`src/rtl/serial_adder_if.sv`:
```
// Handshake and result bus of the bit-serial adder.
// The master side requests additions; the slave side is the adder itself.
interface serial_adder_if #(
    parameter int WIDTH = 8
);
    logic             start;
    logic [WIDTH-1:0] a;
    logic [WIDTH-1:0] b;
    logic             cin;
    logic             busy;
    logic             done;
    logic [WIDTH-1:0] sum;
    logic             cout;
    logic             overflow;

    modport master (
        output start, a, b, cin,
        input  busy, done, sum, cout, overflow
    );

    modport slave (
        input  start, a, b, cin,
        output busy, done, sum, cout, overflow
    );
endinterface

```
`src/rtl/serial_adder.sv`:
```
// Bit-serial adder: one full-add cell and a carry flop.
// Each operand bit takes one cycle; results are registered on entry to DONE.
module serial_adder #(
    parameter int WIDTH = 8
) (
    input  logic          clk,
    input  logic          rst_n,
    serial_adder_if.slave bus
);
    localparam int unsigned CW = $clog2(WIDTH + 1);
    localparam logic [CW-1:0] LAST = CW'(WIDTH - 1);

    typedef enum logic [1:0] {
        IDLE,
        RUN,
        DONE
    } state_t;

    state_t           state;
    logic [WIDTH-1:0] a_sr;
    logic [WIDTH-1:0] b_sr;
    logic [WIDTH-1:0] psum;
    logic             carry;
    logic [CW-1:0]    cnt;

    logic             fa_sum;
    logic             fa_carry;

    always_comb begin
        fa_sum   = a_sr[0] ^ b_sr[0] ^ carry;
        fa_carry = (a_sr[0] & b_sr[0]) | (a_sr[0] & carry) | (b_sr[0] & carry);
    end

    always_ff @(posedge clk or negedge rst_n) begin
        if (!rst_n) begin
            state        <= IDLE;
            a_sr         <= '0;
            b_sr         <= '0;
            psum         <= '0;
            carry        <= 1'b0;
            cnt          <= '0;
            bus.busy     <= 1'b0;
            bus.done     <= 1'b0;
            bus.sum      <= '0;
            bus.cout     <= 1'b0;
            bus.overflow <= 1'b0;
        end else begin
            case (state)
                IDLE: begin
                    if (bus.start) begin
                        a_sr     <= bus.a;
                        b_sr     <= bus.b;
                        carry    <= bus.cin;
                        psum     <= '0;
                        cnt      <= '0;
                        bus.busy <= 1'b1;
                        state    <= RUN;
                    end
                end
                RUN: begin
                    psum  <= {fa_sum, psum[WIDTH-1:1]};
                    a_sr  <= {1'b0, a_sr[WIDTH-1:1]};
                    b_sr  <= {1'b0, b_sr[WIDTH-1:1]};
                    carry <= fa_carry;
                    cnt   <= cnt + CW'(1);
                    if (cnt == LAST) begin
                        // carry still holds the carry into the MSB here
                        bus.sum      <= {fa_sum, psum[WIDTH-1:1]};
                        bus.cout     <= fa_carry;
                        bus.overflow <= carry ^ fa_carry;
                        bus.done     <= 1'b1;
                        state        <= DONE;
                    end
                end
                DONE: begin
                    bus.done <= 1'b0;
                    // The return to IDLE and a pending start share this edge,
                    // giving one operation every WIDTH+1 cycles.
                    if (bus.start) begin
                        a_sr  <= bus.a;
                        b_sr  <= bus.b;
                        carry <= bus.cin;
                        psum  <= '0;
                        cnt   <= '0;
                        state <= RUN;
                    end else begin
                        bus.busy <= 1'b0;
                        state    <= IDLE;
                    end
                end
                default: begin
                    bus.busy <= 1'b0;
                    bus.done <= 1'b0;
                    state    <= IDLE;
                end
            endcase
        end
    end
endmodule

```
`src/flat_wrapper.sv`:
```
// flat-port wrapper written by rule: the top's interface ports become plain ports
module serial_adder_flat 
#(
    parameter int WIDTH = 8
)
  (clk, rst_n, bus_start, bus_a, bus_b, bus_cin, bus_busy, bus_done, bus_sum, bus_cout, bus_overflow);
  serial_adder_if #(.WIDTH(WIDTH)) bus_i ();
  input  logic clk;
  input  logic rst_n;
  input wire logic [$bits(bus_i.start)-1:0] bus_start;
  input wire logic [$bits(bus_i.a)-1:0] bus_a;
  input wire logic [$bits(bus_i.b)-1:0] bus_b;
  input wire logic [$bits(bus_i.cin)-1:0] bus_cin;
  output wire logic [$bits(bus_i.busy)-1:0] bus_busy;
  output wire logic [$bits(bus_i.done)-1:0] bus_done;
  output wire logic [$bits(bus_i.sum)-1:0] bus_sum;
  output wire logic [$bits(bus_i.cout)-1:0] bus_cout;
  output wire logic [$bits(bus_i.overflow)-1:0] bus_overflow;
  assign bus_i.start = bus_start;
  assign bus_i.a = bus_a;
  assign bus_i.b = bus_b;
  assign bus_i.cin = bus_cin;
  assign bus_busy = bus_i.busy;
  assign bus_done = bus_i.done;
  assign bus_sum = bus_i.sum;
  assign bus_cout = bus_i.cout;
  assign bus_overflow = bus_i.overflow;
  serial_adder #(.WIDTH(WIDTH)) u_core (.clk(clk), .rst_n(rst_n), .bus(bus_i));
endmodule
```
`config.mk`:
```
export PLATFORM = asap7
export DESIGN_NAME = serial_adder_flat
export DESIGN_NICKNAME = d
export VERILOG_FILES = /design/src/rtl/serial_adder_if.sv /design/src/rtl/serial_adder.sv /design/src/flat_wrapper.sv
export SDC_FILE = /design/constraint.sdc
export NUM_CORES = 1
export LEC_CHECK = 0
export BUFFER_PORTS_ARGS = -buffer_cell BUFx2_ASAP7_75t_R
export CORE_AREA = 1 1 9.6 9.8
export CORNER = TC
export DETAILED_ROUTE_END_ITERATION = 10
export DIE_AREA = 0 0 10.6 10.8
export SETUP_SLACK_MARGIN = 40.0
export SYNTH_ARGS = -nofsm -noshare
export SYNTH_HDL_FRONTEND = slang
export SYNTH_SLANG_ARGS = --single-unit
```
`constraint.sdc`:
```
# times in ps, capacitances in fF
create_clock -name clk -period 450 [get_ports clk]
set_input_delay 22.5 -clock clk [delete_from_list [all_inputs] [get_ports clk]]
set_output_delay 22.5 -clock clk [all_outputs]
set_load 0.5 [all_outputs]
```
**Word-level counts from Yosys, hierarchy flattened**

Index checks and enable logic that the tools add are counted.

- Add/subtract/negate cells: 1
- Equality and inequality tests: 7
- Muxes and demuxes: 19
- Bitwise gates (word level): 10
- Reductions and logical operators: 8

Operators by type and width:

| kind | number |
|---|---|
| case mux 8 bit (2 select lines) | 3 |
| 2-to-1 mux 8 bit | 3 |
| case mux 4 bit (2 select lines) | 1 |
| AND reduction 2 bit | 4 |
| case mux 2 bit (3 select lines) | 1 |
| 2-to-1 mux 1 bit | 5 |
| adder 4 x 1 -> 4 bit (second input constant) | 1 |
| == test 4 x 3 -> 1 bit (second input constant) | 1 |
| 2-to-1 mux 2 bit | 2 |
| 2-to-1 mux 4 bit | 1 |
| != test 2 x 1 -> 1 bit (second input constant) | 2 |
| != test 2 bit (second input constant) | 2 |
| case mux 1 bit (2 select lines) | 2 |
| bitwise AND 1 bit | 3 |
| case mux 1 bit (3 select lines) | 1 |
| AND reduction 3 bit | 1 |
| XOR 1 bit | 3 |
| == test 2 x 1 -> 1 bit (second input constant) | 1 |
| == test 2 bit (second input constant) | 1 |
| logical NOT 2 bit | 1 |
| inverter 1 bit | 2 |
| bitwise OR 1 bit | 2 |
| nonzero test 2 bit | 1 |
| OR reduction 2 bit | 1 |

- Register bits after elaboration: 43
- Bits of input ports: 20
- Output and inout port bits: 12

**Logic depth before layout (Yosys ltp)**

Gate-level depths: netlist of run 1.

- Word-level depth: 4
- Gate-level depth with buffers: 5
- Depth with buffers taken out: 5

**Least setup slack after synthesis of run 1**

Ideal clock, no wire load.

- Path kind: register to register
- Start: register u_core.state[0]
- End: register u_core.bus.cout (netlist name)
- Setup time: 18.8 ps
- Arrival: 192.8 ps
- Data required time: 431.2 ps
- Slack: 238.4 ps
- Stages on the path, launching flop included: 5
- Buffers on the path: 1
- Period minus slack after synthesis: 211.6 ps
- Cells stage by stage: DFFASRHQNx1 INVx1 AND5x1 BUFx6f OA21x2

- Cells in the longest elaborated chain, start to end: 2

RTL lines:

| what | RTL line | text |
|---|---|---|
| from (decl) | serial_adder.sv:19 | `state_t state;` |
| from (signal assigned) | serial_adder.sv:36 | `state <= IDLE;` |
| from (signal assigned) | serial_adder.sv:57 | `state <= RUN;` |
| from (signal assigned) | serial_adder.sv:72 | `state <= DONE;` |
| == test 2 x 1 -> 1 bit | serial_adder.sv:48 | `case (state)` |
| AND reduction 2 bit (no source line) | - |  |

Every way passes these cells.
A chain may end at the register's enable or synchronous reset.

**Final worst setup path of run 1**

- Start: register u_core.state[1]
- End: register u_core.a_sr[5]

- Cells in the longest elaborated chain, start to end: 4
- Elaborated cells on any way between the ends: 8
- Those cells by class: 3 x eq/ne; 1 x mux; 4 x reduce/logical

RTL lines:

| what | RTL line | text |
|---|---|---|
| == test 2 bit / logical NOT 2 bit (equally long branches) | serial_adder.sv:48 |  |
| OR reduction 2 bit (no source line) | - |  |
| != test 2 x 1 -> 1 bit (no source line) / nonzero test 2 bit (equally long branches) | - |  |
| AND reduction 2 bit (no source line) | - |  |
| to (signal assigned) | serial_adder.sv:51 | `a_sr <= bus.a;` |
| to (signal assigned) | serial_adder.sv:62 | `a_sr <= {1'b0, a_sr[WIDTH-1:1]};` |
| to (signal assigned) | serial_adder.sv:80 | `a_sr <= bus.a;` |
| to (decl) | serial_adder.sv:20 | `logic [WIDTH-1:0] a_sr;` |

Several ways; a longest one is shown, not always the timed one.

==> metrics.md, run 1 <==
| Metric | Value |
|---|---|
| Outcome | `complete, but fails checks` |
| Failing checks | `hold timing` |
| Largest stage delay on the critical path | `110 ps` |
| Final Instance Area | `35.52 um^2` |
| Synth Register Bits | `42` |
| First-pass GRT wire length | `828 um` |
| M3 Wirelength | `249 um` |
| Detail Route Antenna Nets | `0` |
| TritonCTS clock tree | `done` |
| CP max stage cell | `DFFASRHQNx1` |
| Final setup fails | `0` |
| H-tree depth | `2` |
| Skew-Pair Late Insertion Delay | `53 ps` |
| CTS sink cnt | `42` |
| Critical path launch point type | `register` |
| FF/Latch Area | `15.92 um^2` |
| Cells after Synth | `182` |
| Yosys cell types | `23` |
| GRT overflow | `0` |
| Fin. max-slew vios | `0` |
| Critical Path RT | `485 ps` |
| Share of cells above drive strength 1 | `29.85%` |
| Unrepaired setup endpoints after global routing | `false` |
| CP Class | `register to register` |
| Worst-path fanout max | `26` |
| Slew @ Worst Pin | `182.4 ps` |
| Seq/Total Area, Yosys | `55.71%` |
| Routed length per instance | `1.506 um` |
| CP endpoint kind | `register` |
| I/O Pins | `32` |
| Hold WS | `-0.1659 ps` |
| Max Clock Skew | `4.833 ps` |
| Maximum clock frequency | `3222 MHz` |
| Multi-input gate area | `9.419 um^2` |
| Clock transition at path regs | `37 ps` |
| DR WL M4 | `45 um` |
| CP bufs+invs | `1` |
| Util after Layout | `48.18%` |
| Initial Utilization | `38.77%` |
| Antenna diodes | `0` |
| FFs w/ async S/R, synth | `100.0%` |
| Clk Tree Root Cell | `BUFx2` |
| R2r startpoint | `u_core.state[1]` |
| Arrival time at the worst endpoint | `346 ps` |
| Vias in the first global route | `1944` |
| Top_reg_cell synth | `DFFASRHQNx1` |
| Cells after DPL | `305` |
| Total Power | `0.0004840 W` |
| Wire length on M2 | `183 um` |
| Crit path launch | `u_core.state[1]` |
| Hpwl dp | `329.3 um` |
| Max-slew headroom | `42.99%` |
| TritonRoute pass-1 iters | `4` |
| Largest delay share family, worst path | `compound AO/OA/AOI/OAI gates` |
| CTS Buf Count | `5` |
| DRC | `0` |
| Leak | `19.82 nW` |
| Non-filler instance count after layout | `332` |
| Vias per std cell | `6.063` |
| Avg Inst Size Synth | `0.1570 um^2` |
| Clock buffer depth | `2` |
| Hold Path Class | `input port to async pin` |
| Final Hold Vio Count | `1` |
| Die width | `10.60 um` |
| Max-cap violations | `0` |
| Std cell rows | `32` |
| Synth Warn # | `1` |
| Final Net Count | `288` |
| DR vias | `2013` |
| Initial DRC Count | `98` |
| Period utilisation layout | `68.97%` |
| Die Area | `114.5 um^2` |
| Die height | `10.80 um` |
| Cell area power density | `13630 mW/mm^2` |
| Largest net degree at the start of global routing | `43` |
| Total Routed Length | `500 um` |
| Crit path cell chain | `INVx1, OA21x2, AO221x1` |
| Final min period | `310.4 ps` |
| TNS Setup | `0 ps` |
| Placed inst area | `33.32 um^2` |
| IO buf count | `31` |
| Mapped cell area | `28.58 um^2` |
| Cts repair resizes | `0` |
| VDD IR max | `2.956 mV` |
| Max layer used | `M5` |
| Fillers | `373` |
| Final RePlAce weighted congestion | `0.5168` |
| Core area | `73.72 um^2` |
| Syn-to-layout area delta | `24.28%` |
| Overall Global Routing Usage | `5.651%` |
-- layout make-up --
cell class                 instances  share of cell area [%]
sequential                        42                   44.83
multi-input combinational         81                   26.52
timing repair buffer              51                   10.51
inverter                          44                   5.419
tap                               64                   5.255
tie                               42                   5.172
clock buffer                       8                   2.299
-- final timing paths --
path                              endpoint  slack (ps)  cells after the start
max                         u_core.a_sr[5]         140                      3
min                        u_core.bus.busy        -0.2                      1
max reg2reg                 u_core.a_sr[5]         140                      3
min reg2reg                 u_core.a_sr[7]          66                      2
max in group asynchronous   u_core.a_sr[4]         413                      1
min in group clk            u_core.b_sr[6]          14                      4
-- cells in the final DEF (no fill, tap or decap), types with 2 or more instances in the layout --
cell and n:
OR5x1 10, AND2x2 3, AO221x1 15, AND3x1 17
INVx1 44, AO31x2 2, OR3x1 2, AO32x1 9
AO21x1 4, OA21x2 11, TIEHIx1 42, DFFASRHQNx1 42
BUFx2 56
-- power by group --
group | total, W | internal, W | switching [W]
registers | 0.000202 | 0.000181 | 0.0000203
clock network | 0.0000639 | 0.0000302 | 0.0000337
logic | 0.000218 | 0.000105 | 0.000113
-- cell families after synthesis --
group	after synthesis	share of synthesized area, %
AOI/OAI and AO/OA	42	18.88
xor gates and xnor gates	1	0.5612
adders and majority gates	2	1.173
buffers and inverters	58	11.17
DFF	42	55.71
other	1	0.1531
and+or+nand+nor	36	12.35
-- through the flow --
| stage | hold WS (ps) | worst slack, ps |
|---|---|---|
| floorplan | 1.337 | 238.4 |
| global placement | 51.98 | 151.4 |
| detailed placement | 52.23 | 144.7 |
| CTS | 1.572 | 141.3 |
| global route | 3.182 | 124.5 |
| finish | -0.1659 | 139.6 |
-- synth_stat cells (2+ instances only) --
| library cell | n | area (um^2) |
|---|---|---|
| OR3x1 | 2 | 0.1750 |
| DFFASRHQNx1 | 42 | 15.92 |
| AO221x1 | 15 | 2.187 |
| OA21x2 | 11 | 1.123 |
| BUFx6f | 3 | 0.4374 |
| OR5x1 | 10 | 1.166 |
| AND2x2 | 3 | 0.2624 |
| AO31x2 | 2 | 0.4666 |
| AND3x1 | 17 | 1.487 |
| BUFx2 | 9 | 0.6561 |
| INVx1 | 44 | 1.925 |
| BUFx3 | 2 | 0.1750 |
| AO21x1 | 4 | 0.3499 |
| AO32x1 | 9 | 1.050 |
-- registers in the layout, indices dropped and copies added, names as in the netlist --
name and flops:
u_core.carry 1, u_core.psum 7, u_core.bus.busy 1, u_core.a_sr 8, u_core.bus.cout 1, u_core.state 2
u_core.bus.sum 8, u_core.b_sr 8, u_core.cnt 4, u_core.bus.overflow 1, u_core.bus.done 1
-- what timing repair did --
action	4_1_cts	5_1_grt
hold endpoints to repair	17	2
setup buffers	0	0
hold buffers	17	2
-- routing by layer --
metal	vias to the layer above	GRT usage (%)
M7	-	0
M4	29	1.996
M6	0	0
M3	118	11.97
M2	1108	11.65
M5	0	1.963
M1	758	-
(Power assumes the default switching activity.)
==> inputs of run 2 (changes only) <==
ABC_AREA = 1   (was default)
CORE_AREA = 1 1 9.9 10.1   (was 1 1 9.6 9.8)
DIE_AREA = 0 0 10.9 11.1   (was 0 0 10.6 10.8)
clock period = 270 ps   (was 450 ps; I/O delays follow)
==> metrics.md, run 2 <==
| Metric | Value |
|---|---|
| Outcome | `completed (was complete, but fails checks)` |
| Synth Register Bits | `42 (unchanged)` |
| Die height | `11.10 um (was 10.80 um)` |
| CP endpoint kind | `register (unchanged)` |
| Largest delay share family, worst path | `flip-flops (was compound AO/OA/AOI/OAI gates)` |
| CP max stage cell | `DFFASRHQNx1 (unchanged)` |
| Largest stage delay on the critical path | `70 ps (was 110 ps)` |
| M3 Wirelength | `254 um (was 249 um)` |
| Crit path cell chain | `INVx1, FAx1, INVx1, NAND3x1, NAND2x1 (was INVx1, OA21x2, AO221x1)` |
| TritonCTS clock tree | `done (unchanged)` |
| M3 Track Usage GR | `11.05% (was 11.97%)` |
| Max-cap violations | `0 (unchanged)` |
| IO buf count | `31 (unchanged)` |
| CTS Buf Count | `5 (unchanged)` |
| VDD IR max | `6.269 mV (was 2.956 mV)` |
| Final Net Count | `334 (was 288)` |
| TritonRoute pass-1 iters | `2 (was 4)` |
| Overall Global Routing Usage | `5.478% (was 5.651%)` |
| Sw Pwr | `0.0003862 W (was 0.0001668 W)` |
| Detail Route Antenna Nets | `0 (unchanged)` |
| Highest-count cells in the layout ignoring fill and taps | `BUFx2 (71), INVx1 (44), DFFASRHQNx1 (42), TIEHIx1 (42), OAI21x1 (28) (was BUFx2 (56), INVx1 (44), DFFASRHQNx1 (42), TIEHIx1 (42), AND3x1 (17))` |
| Int Pwr | `0.0005072 W (was 0.0003171 W)` |
| Arrival time at the worst endpoint | `255 ps (was 346 ps)` |
| Initial Utilization | `38.99% (was 38.77%)` |
| Syn-to-layout area delta | `31.09% (was 24.28%)` |
| Critical path launch point type | `register (unchanged)` |
| Seq/Total Area, Yosys | `51.75% (was 55.71%)` |
| DR WL M4 | `38 um (was 45 um)` |
| Skew-Pair Late Insertion Delay | `54 ps (was 53 ps)` |
| R2r setup slk | `52 ps (was 140 ps)` |
| DR vias | `2068 (was 2013)` |
| Final min period | `217.8 ps (was 310.4 ps)` |
| Unrepaired setup endpoints after global routing | `false (unchanged)` |
| Final setup fails | `0 (unchanged)` |
| Total Routed Length | `510 um (was 500 um)` |
| Max-slew headroom | `39.58% (was 42.99%)` |
| Commonest non-fill, non-tap cell in the layout | `BUFx2 (unchanged)` |
| Largest net degree at the start of global routing | `43 (unchanged)` |
| Share of cells above drive strength 1 | `29.71% (was 29.85%)` |
| Most used cell, CP | `INVx1` |
| Flop pwr share | `38.0% (was 41.7%)` |
| Area contributors post-synth | `DFFASRHQNx1 (52%), OAI21x1 (11%), AOI22x1 (7.1%) (was DFFASRHQNx1 (56%), AO221x1 (7.7%), INVx1 (6.7%))` |
| Avg Inst Size Synth | `0.1562 um^2 (was 0.1570 um^2)` |
| Part of the power in the clock network | `12.1% (was 13.2%)` |
| Most common cell in the netlist | `INVx1 (unchanged)` |
| Clock transition at path regs | `35 ps (was 37 ps)` |
| Fin. max-slew vios | `0 (unchanged)` |
| Core area | `78.91 um^2 (was 73.72 um^2)` |
| DRC | `0 (unchanged)` |
| FFs w/ async S/R, synth | `100.0% (unchanged)` |
| Final Hold Vio Count | `0 (was 1)` |
| TNS Setup | `0 ps (unchanged)` |
| Wire length on M2 | `200 um (was 183 um)` |
| CP Class | `register to register (unchanged)` |
| Mapped cell area | `30.76 um^2 (was 28.58 um^2)` |
| Slew @ Worst Pin | `193.4 ps (was 182.4 ps)` |
| Leak | `24.81 nW (was 19.82 nW)` |
| Top_reg_cell synth | `DFFASRHQNx1 (unchanged)` |
| I/O Pins | `32 (unchanged)` |
| Hpwl dp | `345.1 um (was 329.3 um)` |
| Synth Warn # | `1 (unchanged)` |
| Vias in the first global route | `1958 (was 1944)` |
| GRT overflow | `0 (unchanged)` |
| Worst-path fanout max | `2 (was 26)` |
| Switching Share | `43.23% (was 34.47%)` |
| Clock buffer depth | `2 (unchanged)` |
| Vias per std cell | `5.456 (was 6.063)` |
| Synth top cells by count | `INVx1 (44), DFFASRHQNx1 (42), OAI21x1 (28) (was INVx1 (44), DFFASRHQNx1 (42), AND3x1 (17))` |
| Cell area power density | `22160 mW/mm^2 (was 13630 mW/mm^2)` |
| Hold Path Class | `input port to async pin (unchanged)` |
| Largest registers | `u_core.a_sr (8), u_core.b_sr (8), u_core.bus.sum (8) (unchanged)` |
| Die Area | `121.0 um^2 (was 114.5 um^2)` |
| Synth top area share | `51.75% (was 55.71%)` |
| M4 GRT Util | `2.135% (was 1.996%)` |
| Yosys top cell by area | `DFFASRHQNx1 (unchanged)` |
| Cells after Synth | `197 (was 182)` |
| First-pass GRT wire length | `857 um (was 828 um)` |
| Antenna diodes | `0 (unchanged)` |
| Critical Path RT | `307 ps (was 485 ps)` |
| CP bufs+invs | `2 (was 1)` |
| Yosys cell types | `24 (was 23)` |
| Util after Layout | `51.11% (was 48.18%)` |
| Grt peak-use layer | `M2 (was M3)` |
| Period utilisation layout | `80.67% (was 68.97%)` |
| H-tree depth | `2 (unchanged)` |
| CTS sink cnt | `42 (unchanged)` |
| Final RePlAce weighted congestion | `0.5277 (was 0.5168)` |
| Std cell rows | `33 (was 32)` |
| Initial DRC Count | `35 (was 98)` |
| Routed length per instance | `1.346 um (was 1.506 um)` |
| M2 Resource Use GR | `11.70% (was 11.65%)` |
| Max Clock Skew | `5.587 ps (was 4.833 ps)` |
| Maximum clock frequency | `4591 MHz (was 3222 MHz)` |
| Logic pwr share | `49.9% (was 45.1%)` |
| Die width | `10.90 um (was 10.60 um)` |
| Clk Tree Root Cell | `BUFx2 (unchanged)` |
## run 2: worst reg2reg max path, stage by stage, from the launching register on
cell and delay (ps):
DFFASRHQNx1 70, INVx1 21, FAx1 62, INVx1 23
NAND3x1 14, NAND2x1 12
## run 2: area by class of cell
class / instances / area, um^2
fill: 416 / 38.58
sequential: 42 / 15.92
multi-input combinational: 99 / 11.97
timing repair buffer: 77 / 5.832
inverter: 46 / 2.070
tap: 66 / 1.925
tie: 42 / 1.837
clock buffer: 7 / 0.7727
## run 2: layer usage
metal / vias to the layer above / share of wire, %
M1: 815 / -
M2: 1150 / 39
M3: 84 / 50
M4: 19 / 7.5
M5: 0 / 3.3
M6: 0 / 0
M7: - / 0
## run 2: what timing repair did
| item | CTS | global route |
|---|---|---|
| setup endpoints to repair | 0 | 26 |
| hold endpoints to repair | 59 | 0 |
| setup buffers | 0 | 3 |
| hold buffers | 35 | 0 |
| gates resized for setup | 0 | 1 |
## run 2: power by group through the flow
stage	Clock (W)	Sequential (W)	Combinational, W
final	0.000108	0.000340	0.000446
after global routing	0.000116	0.000345	0.000474
after CTS	0.000111	0.000344	0.000434
after detailed placement	0	0.000351	0.000425
after global placement	0	0.000350	0.000421
after floorplan	0	0.000344	0.000367
## run 2: worst paths after layout
kind                                 from           endpoint  cells after the start
min in group clk                 bus_b[4]     u_core.b_sr[4]                      5
setup reg to reg           u_core.b_sr[0]  u_core.bus.sum[7]                      5
setup / recovery           u_core.b_sr[0]  u_core.bus.sum[7]                      5
hold / removal                      rst_n     u_core.a_sr[2]                      2
max in group asynchronous           rst_n      u_core.cnt[1]                      2
hold reg to reg            u_core.b_sr[2]     u_core.b_sr[2]                      1
## run 2: kinds of logic after synthesis
logic type	count (synthesis)	share of synthesized area (%)
simple gates	38	13.55
buf+inv	55	9.384
fa+ha+maj	2	1.090
xor+xnor	1	0.5213
flops	42	51.75
compound gates	58	23.55
other cells	1	0.1422
## run 2: metrics by stage
stage	setup WS [ps]	power [W]	instances	cell area, um^2	hold slack [ps]
after CTS	40.40	0.0008884	376	39.99	2.618
final	52.20	0.0008935	379	40.33	3.412
after global placement	46.40	0.0007718	334	36.67	37.68
after detailed placement	45.10	0.0007754	334	36.67	38.01
after floorplan	41.51	0.0007100	238	32.62	-7.663
after global routing	40.21	0.0009342	379	40.33	2.631
==> inputs of run 3 (changes only) <==
clock period = 190 ps   (was 270 ps; I/O delays follow)
==> metrics.md, run 3 (synthesis results as in run 2) <==
| Metric | Value |
|---|---|
| Initial DRC Count | `26 (was 35)` |
| Switching Share | `40.46% (was 43.23%)` |
| Final min period | `209.5 ps (was 217.8 ps)` |
| Largest registers | `u_core.a_sr (8), u_core.b_sr (8), u_core.bus.sum (8) (unchanged)` |
| First-pass GRT wire length | `1.019 mm (was 857 um)` |
| CP Class | `register to register (unchanged)` |
| Hold Path Class | `input port to register (was input port to async pin)` |
| CTS Buf Count | `5 (unchanged)` |
| Overall Global Routing Usage | `6.416% (was 5.478%)` |
| Routed length per instance | `1.323 um (was 1.346 um)` |
| R2r startpoint | `u_core.b_sr[0] (unchanged)` |
| Crit path launch | `u_core.b_sr[0] (unchanged)` |
| Wire length on M2 | `222 um (was 200 um)` |
| M3 Wirelength | `309 um (was 254 um)` |
| CP endpoint kind | `register (unchanged)` |
| VDD IR max | `7.650 mV (was 6.269 mV)` |
| Crit path cell chain | `INVx1, FAx1, BUFx3, INVx2, NAND3x1, NAND2x1 (was INVx1, FAx1, INVx1, NAND3x1, NAND2x1)` |
| Fin. max-slew vios | `0 (unchanged)` |
| Leak | `35.47 nW (was 24.81 nW)` |
| CP bufs+invs | `3 (was 2)` |
| Detail Route Antenna Nets | `0 (unchanged)` |
| Final RePlAce weighted congestion | `0.5326 (was 0.5277)` |
| Period utilisation layout | `110.3% (was 80.67%)` |
| Largest net degree at the start of global routing | `36 (was 43)` |
| Vias per std cell | `5.275 (was 5.456)` |
| Largest delay share family, worst path | `flip-flops (unchanged)` |
| Critical path depth | `6 (was 5)` |
| TritonCTS clock tree | `done (unchanged)` |
| Max-slew headroom | `50.37% (was 39.58%)` |
| End of the worst register-to-register path | `u_core.bus.sum[7] (unchanged)` |
| H-tree depth | `2 (unchanged)` |
| Die height | `11.10 um (unchanged)` |
| Largest stage delay on the critical path | `67 ps (was 70 ps)` |
| DRC | `0 (unchanged)` |
| Outcome | `complete, but fails checks (was completed)` |
| Clock buffer depth | `2 (unchanged)` |
| Final Net Count | `397 (was 334)` |
| Failing checks | `setup timing` |
| Share of cells above drive strength 1 | `43.24% (was 29.71%)` |
| Slew @ Worst Pin | `158.8 ps (was 193.4 ps)` |
| Unrepaired setup endpoints after global routing | `true (was false)` |
| Final setup fails | `39 (was 0)` |
| I/O Pins | `32 (unchanged)` |
| Max Clock Skew | `5.232 ps (was 5.587 ps)` |
| Highest-count cells in the layout ignoring fill and taps | `BUFx2 (81), BUFx3 (48), DFFASRHQNx1 (42), TIEHIx1 (42), INVx1 (39) (was BUFx2 (71), INVx1 (44), DFFASRHQNx1 (42), TIEHIx1 (42), OAI21x1 (28))` |
| Worst Hold Path Cells | `4` |
| Die width | `10.90 um (unchanged)` |
| Critical path launch point type | `register (unchanged)` |
| Dpl ws | `-18.09 ps (was 45.10 ps)` |
| Critical Path RT | `229 ps (was 307 ps)` |
| Worst-path fanout max | `2 (unchanged)` |
| Arrival time at the worst endpoint | `249 ps (was 255 ps)` |
| Part of the power in the clock network | `9.6% (was 12.1%)` |
| Die Area | `121.0 um^2 (unchanged)` |
| Logic pwr share | `58.8% (was 49.9%)` |
| Skew-Pair Late Insertion Delay | `54 ps (about the same)` |
| Antenna diodes | `0 (unchanged)` |
| Hpwl dp | `375.6 um (was 345.1 um)` |
| Flop pwr share | `31.6% (was 38.0%)` |
| CP max stage cell | `DFFASRHQNx1 (unchanged)` |
| GRT overflow | `0 (unchanged)` |
| R2r setup slk | `-20 ps (was 52 ps)` |
| Final Hold Vio Count | `0 (unchanged)` |
| CTS sink cnt | `42 (unchanged)` |
| Vias in the first global route | `2371 (was 1958)` |
| Core area | `78.91 um^2 (unchanged)` |
| Final worst setup slack | `-19.53 ps (was 52.20 ps)` |
| Critical path capture point | `u_core.bus.sum[7] (unchanged)` |
| Syn-to-layout area delta | `53.08% (was 31.09%)` |
| Maximum clock frequency | `4773 MHz (was 4591 MHz)` |
| Max-cap violations | `0 (unchanged)` |
| Int Pwr | `0.0009053 W (was 0.0005072 W)` |
| Std cell rows | `33 (unchanged)` |
| Reg2Reg Depth | `6 (was 5)` |
| TritonRoute pass-1 iters | `3 (was 2)` |
| Sw Pwr | `0.0006153 W (was 0.0003862 W)` |
| Cell area power density | `32290 mW/mm^2 (was 22160 mW/mm^2)` |
| Total Routed Length | `586 um (was 510 um)` |
| Hold WS | `4.422 ps (was 3.412 ps)` |
| Clock transition at path regs | `40 ps (was 35 ps)` |
| Initial Utilization | `38.99% (unchanged)` |
| DR vias | `2337 (was 2068)` |
| Clk Tree Root Cell | `BUFx2 (unchanged)` |
| Commonest non-fill, non-tap cell in the layout | `BUFx2 (unchanged)` |
| DR WL M4 | `35 um (was 38 um)` |
| IO buf count | `31 (unchanged)` |
[run 3: cell count changes in the layout (fill, tap and decap cells not counted)]
cell     delta
BUFx12f     +3
BUFx10      -1
INVx2       +5
BUFx3      +38
INVx1       -5
NAND2x1     -1
INVx5       +1
NAND2x2     +1
BUFx2      +10
BUFx6f     +13
[run 3: final cells by class]
cell class | instances | area [um^2]
Tap cell | 66 | 1.925
Timing Repair Buffer | 140 | 12.50
Fill cell | 453 | 31.81
Multi-Input combinational cell | 99 | 12.03
Clock buffer | 7 | 0.6415
Inverter | 46 | 2.143
Sequential cell | 42 | 15.92
Tie cell | 42 | 1.837
Clock inverter | 1 | 0.1021
[run 3: what timing repair did]
item / CTS / global route
pin swaps: 17 / 6
gates resized for setup: 28 / 6
hold buffers: 56 / 0
hold endpoints to repair: 59 / 0
endpoints found under the setup margin: 54 / 54
gates cloned: 1 / 1
setup buffers: 15 / 7
[run 3: through the flow]
step / power (W) / setup TNS [ps] / utilization (%) / instances / area [um^2]
2_1_floorplan: 0.001027 / -904.8 / - / 238 / 33.05
3_3_place_gp: 0.001216 / -360.9 / 49.58 / 355 / 39.12
3_5_place_dp: 0.001223 / -398.5 / 49.58 / 355 / 39.12
4_1_cts: 0.001497 / -468.6 / 58.48 / 435 / 46.15
5_1_grt: 0.001584 / -759.6 / 59.68 / 443 / 47.09
6_report: 0.001521 / -443.9 / 59.68 / 443 / 47.09
[run 3: worst min path at each step]
| stage | to | slack (ps) | start |
|---|---|---|---|
| after floorplan | u_core.a_sr[0] | -12 | rst_n |
| after global placement | u_core.a_sr[2] | 34 | rst_n |
| after detailed placement | u_core.a_sr[2] | 33 | rst_n |
| after CTS | u_core.a_sr[7] | 0.4 | bus_start |
| after global routing | u_core.a_sr[7] | 1 | bus_start |
| final | u_core.a_sr[7] | 4 | bus_start |
[run 3: worst register-to-register path, stage delays in order (launching register included)]
cell         delay, ps
DFFASRHQNx1         67
INVx1               17
FAx1                54
BUFx3               26
INVx2                8
NAND3x1             10
NAND2x1             12
[run 3: metal layers]
layer,global-route usage (%),vias up,share of wire (%)
M5,1.912,0,3.2
M2,13.26,1288,38
M4,1.873,21,6.0
M3,14.02,86,53
M7,0,-,0
M1,-,942,-
M6,0,0,0
[run 3: power groups by stage]
stage / logic, W / registers, W / clock network (W)
finish: 0.000894 / 0.000481 / 0.000146
global route: 0.000940 / 0.000489 / 0.000154
CTS: 0.000868 / 0.000480 / 0.000149
detailed placement: 0.000733 / 0.000490 / 0
global placement: 0.000727 / 0.000489 / 0
floorplan: 0.000540 / 0.000487 / 0
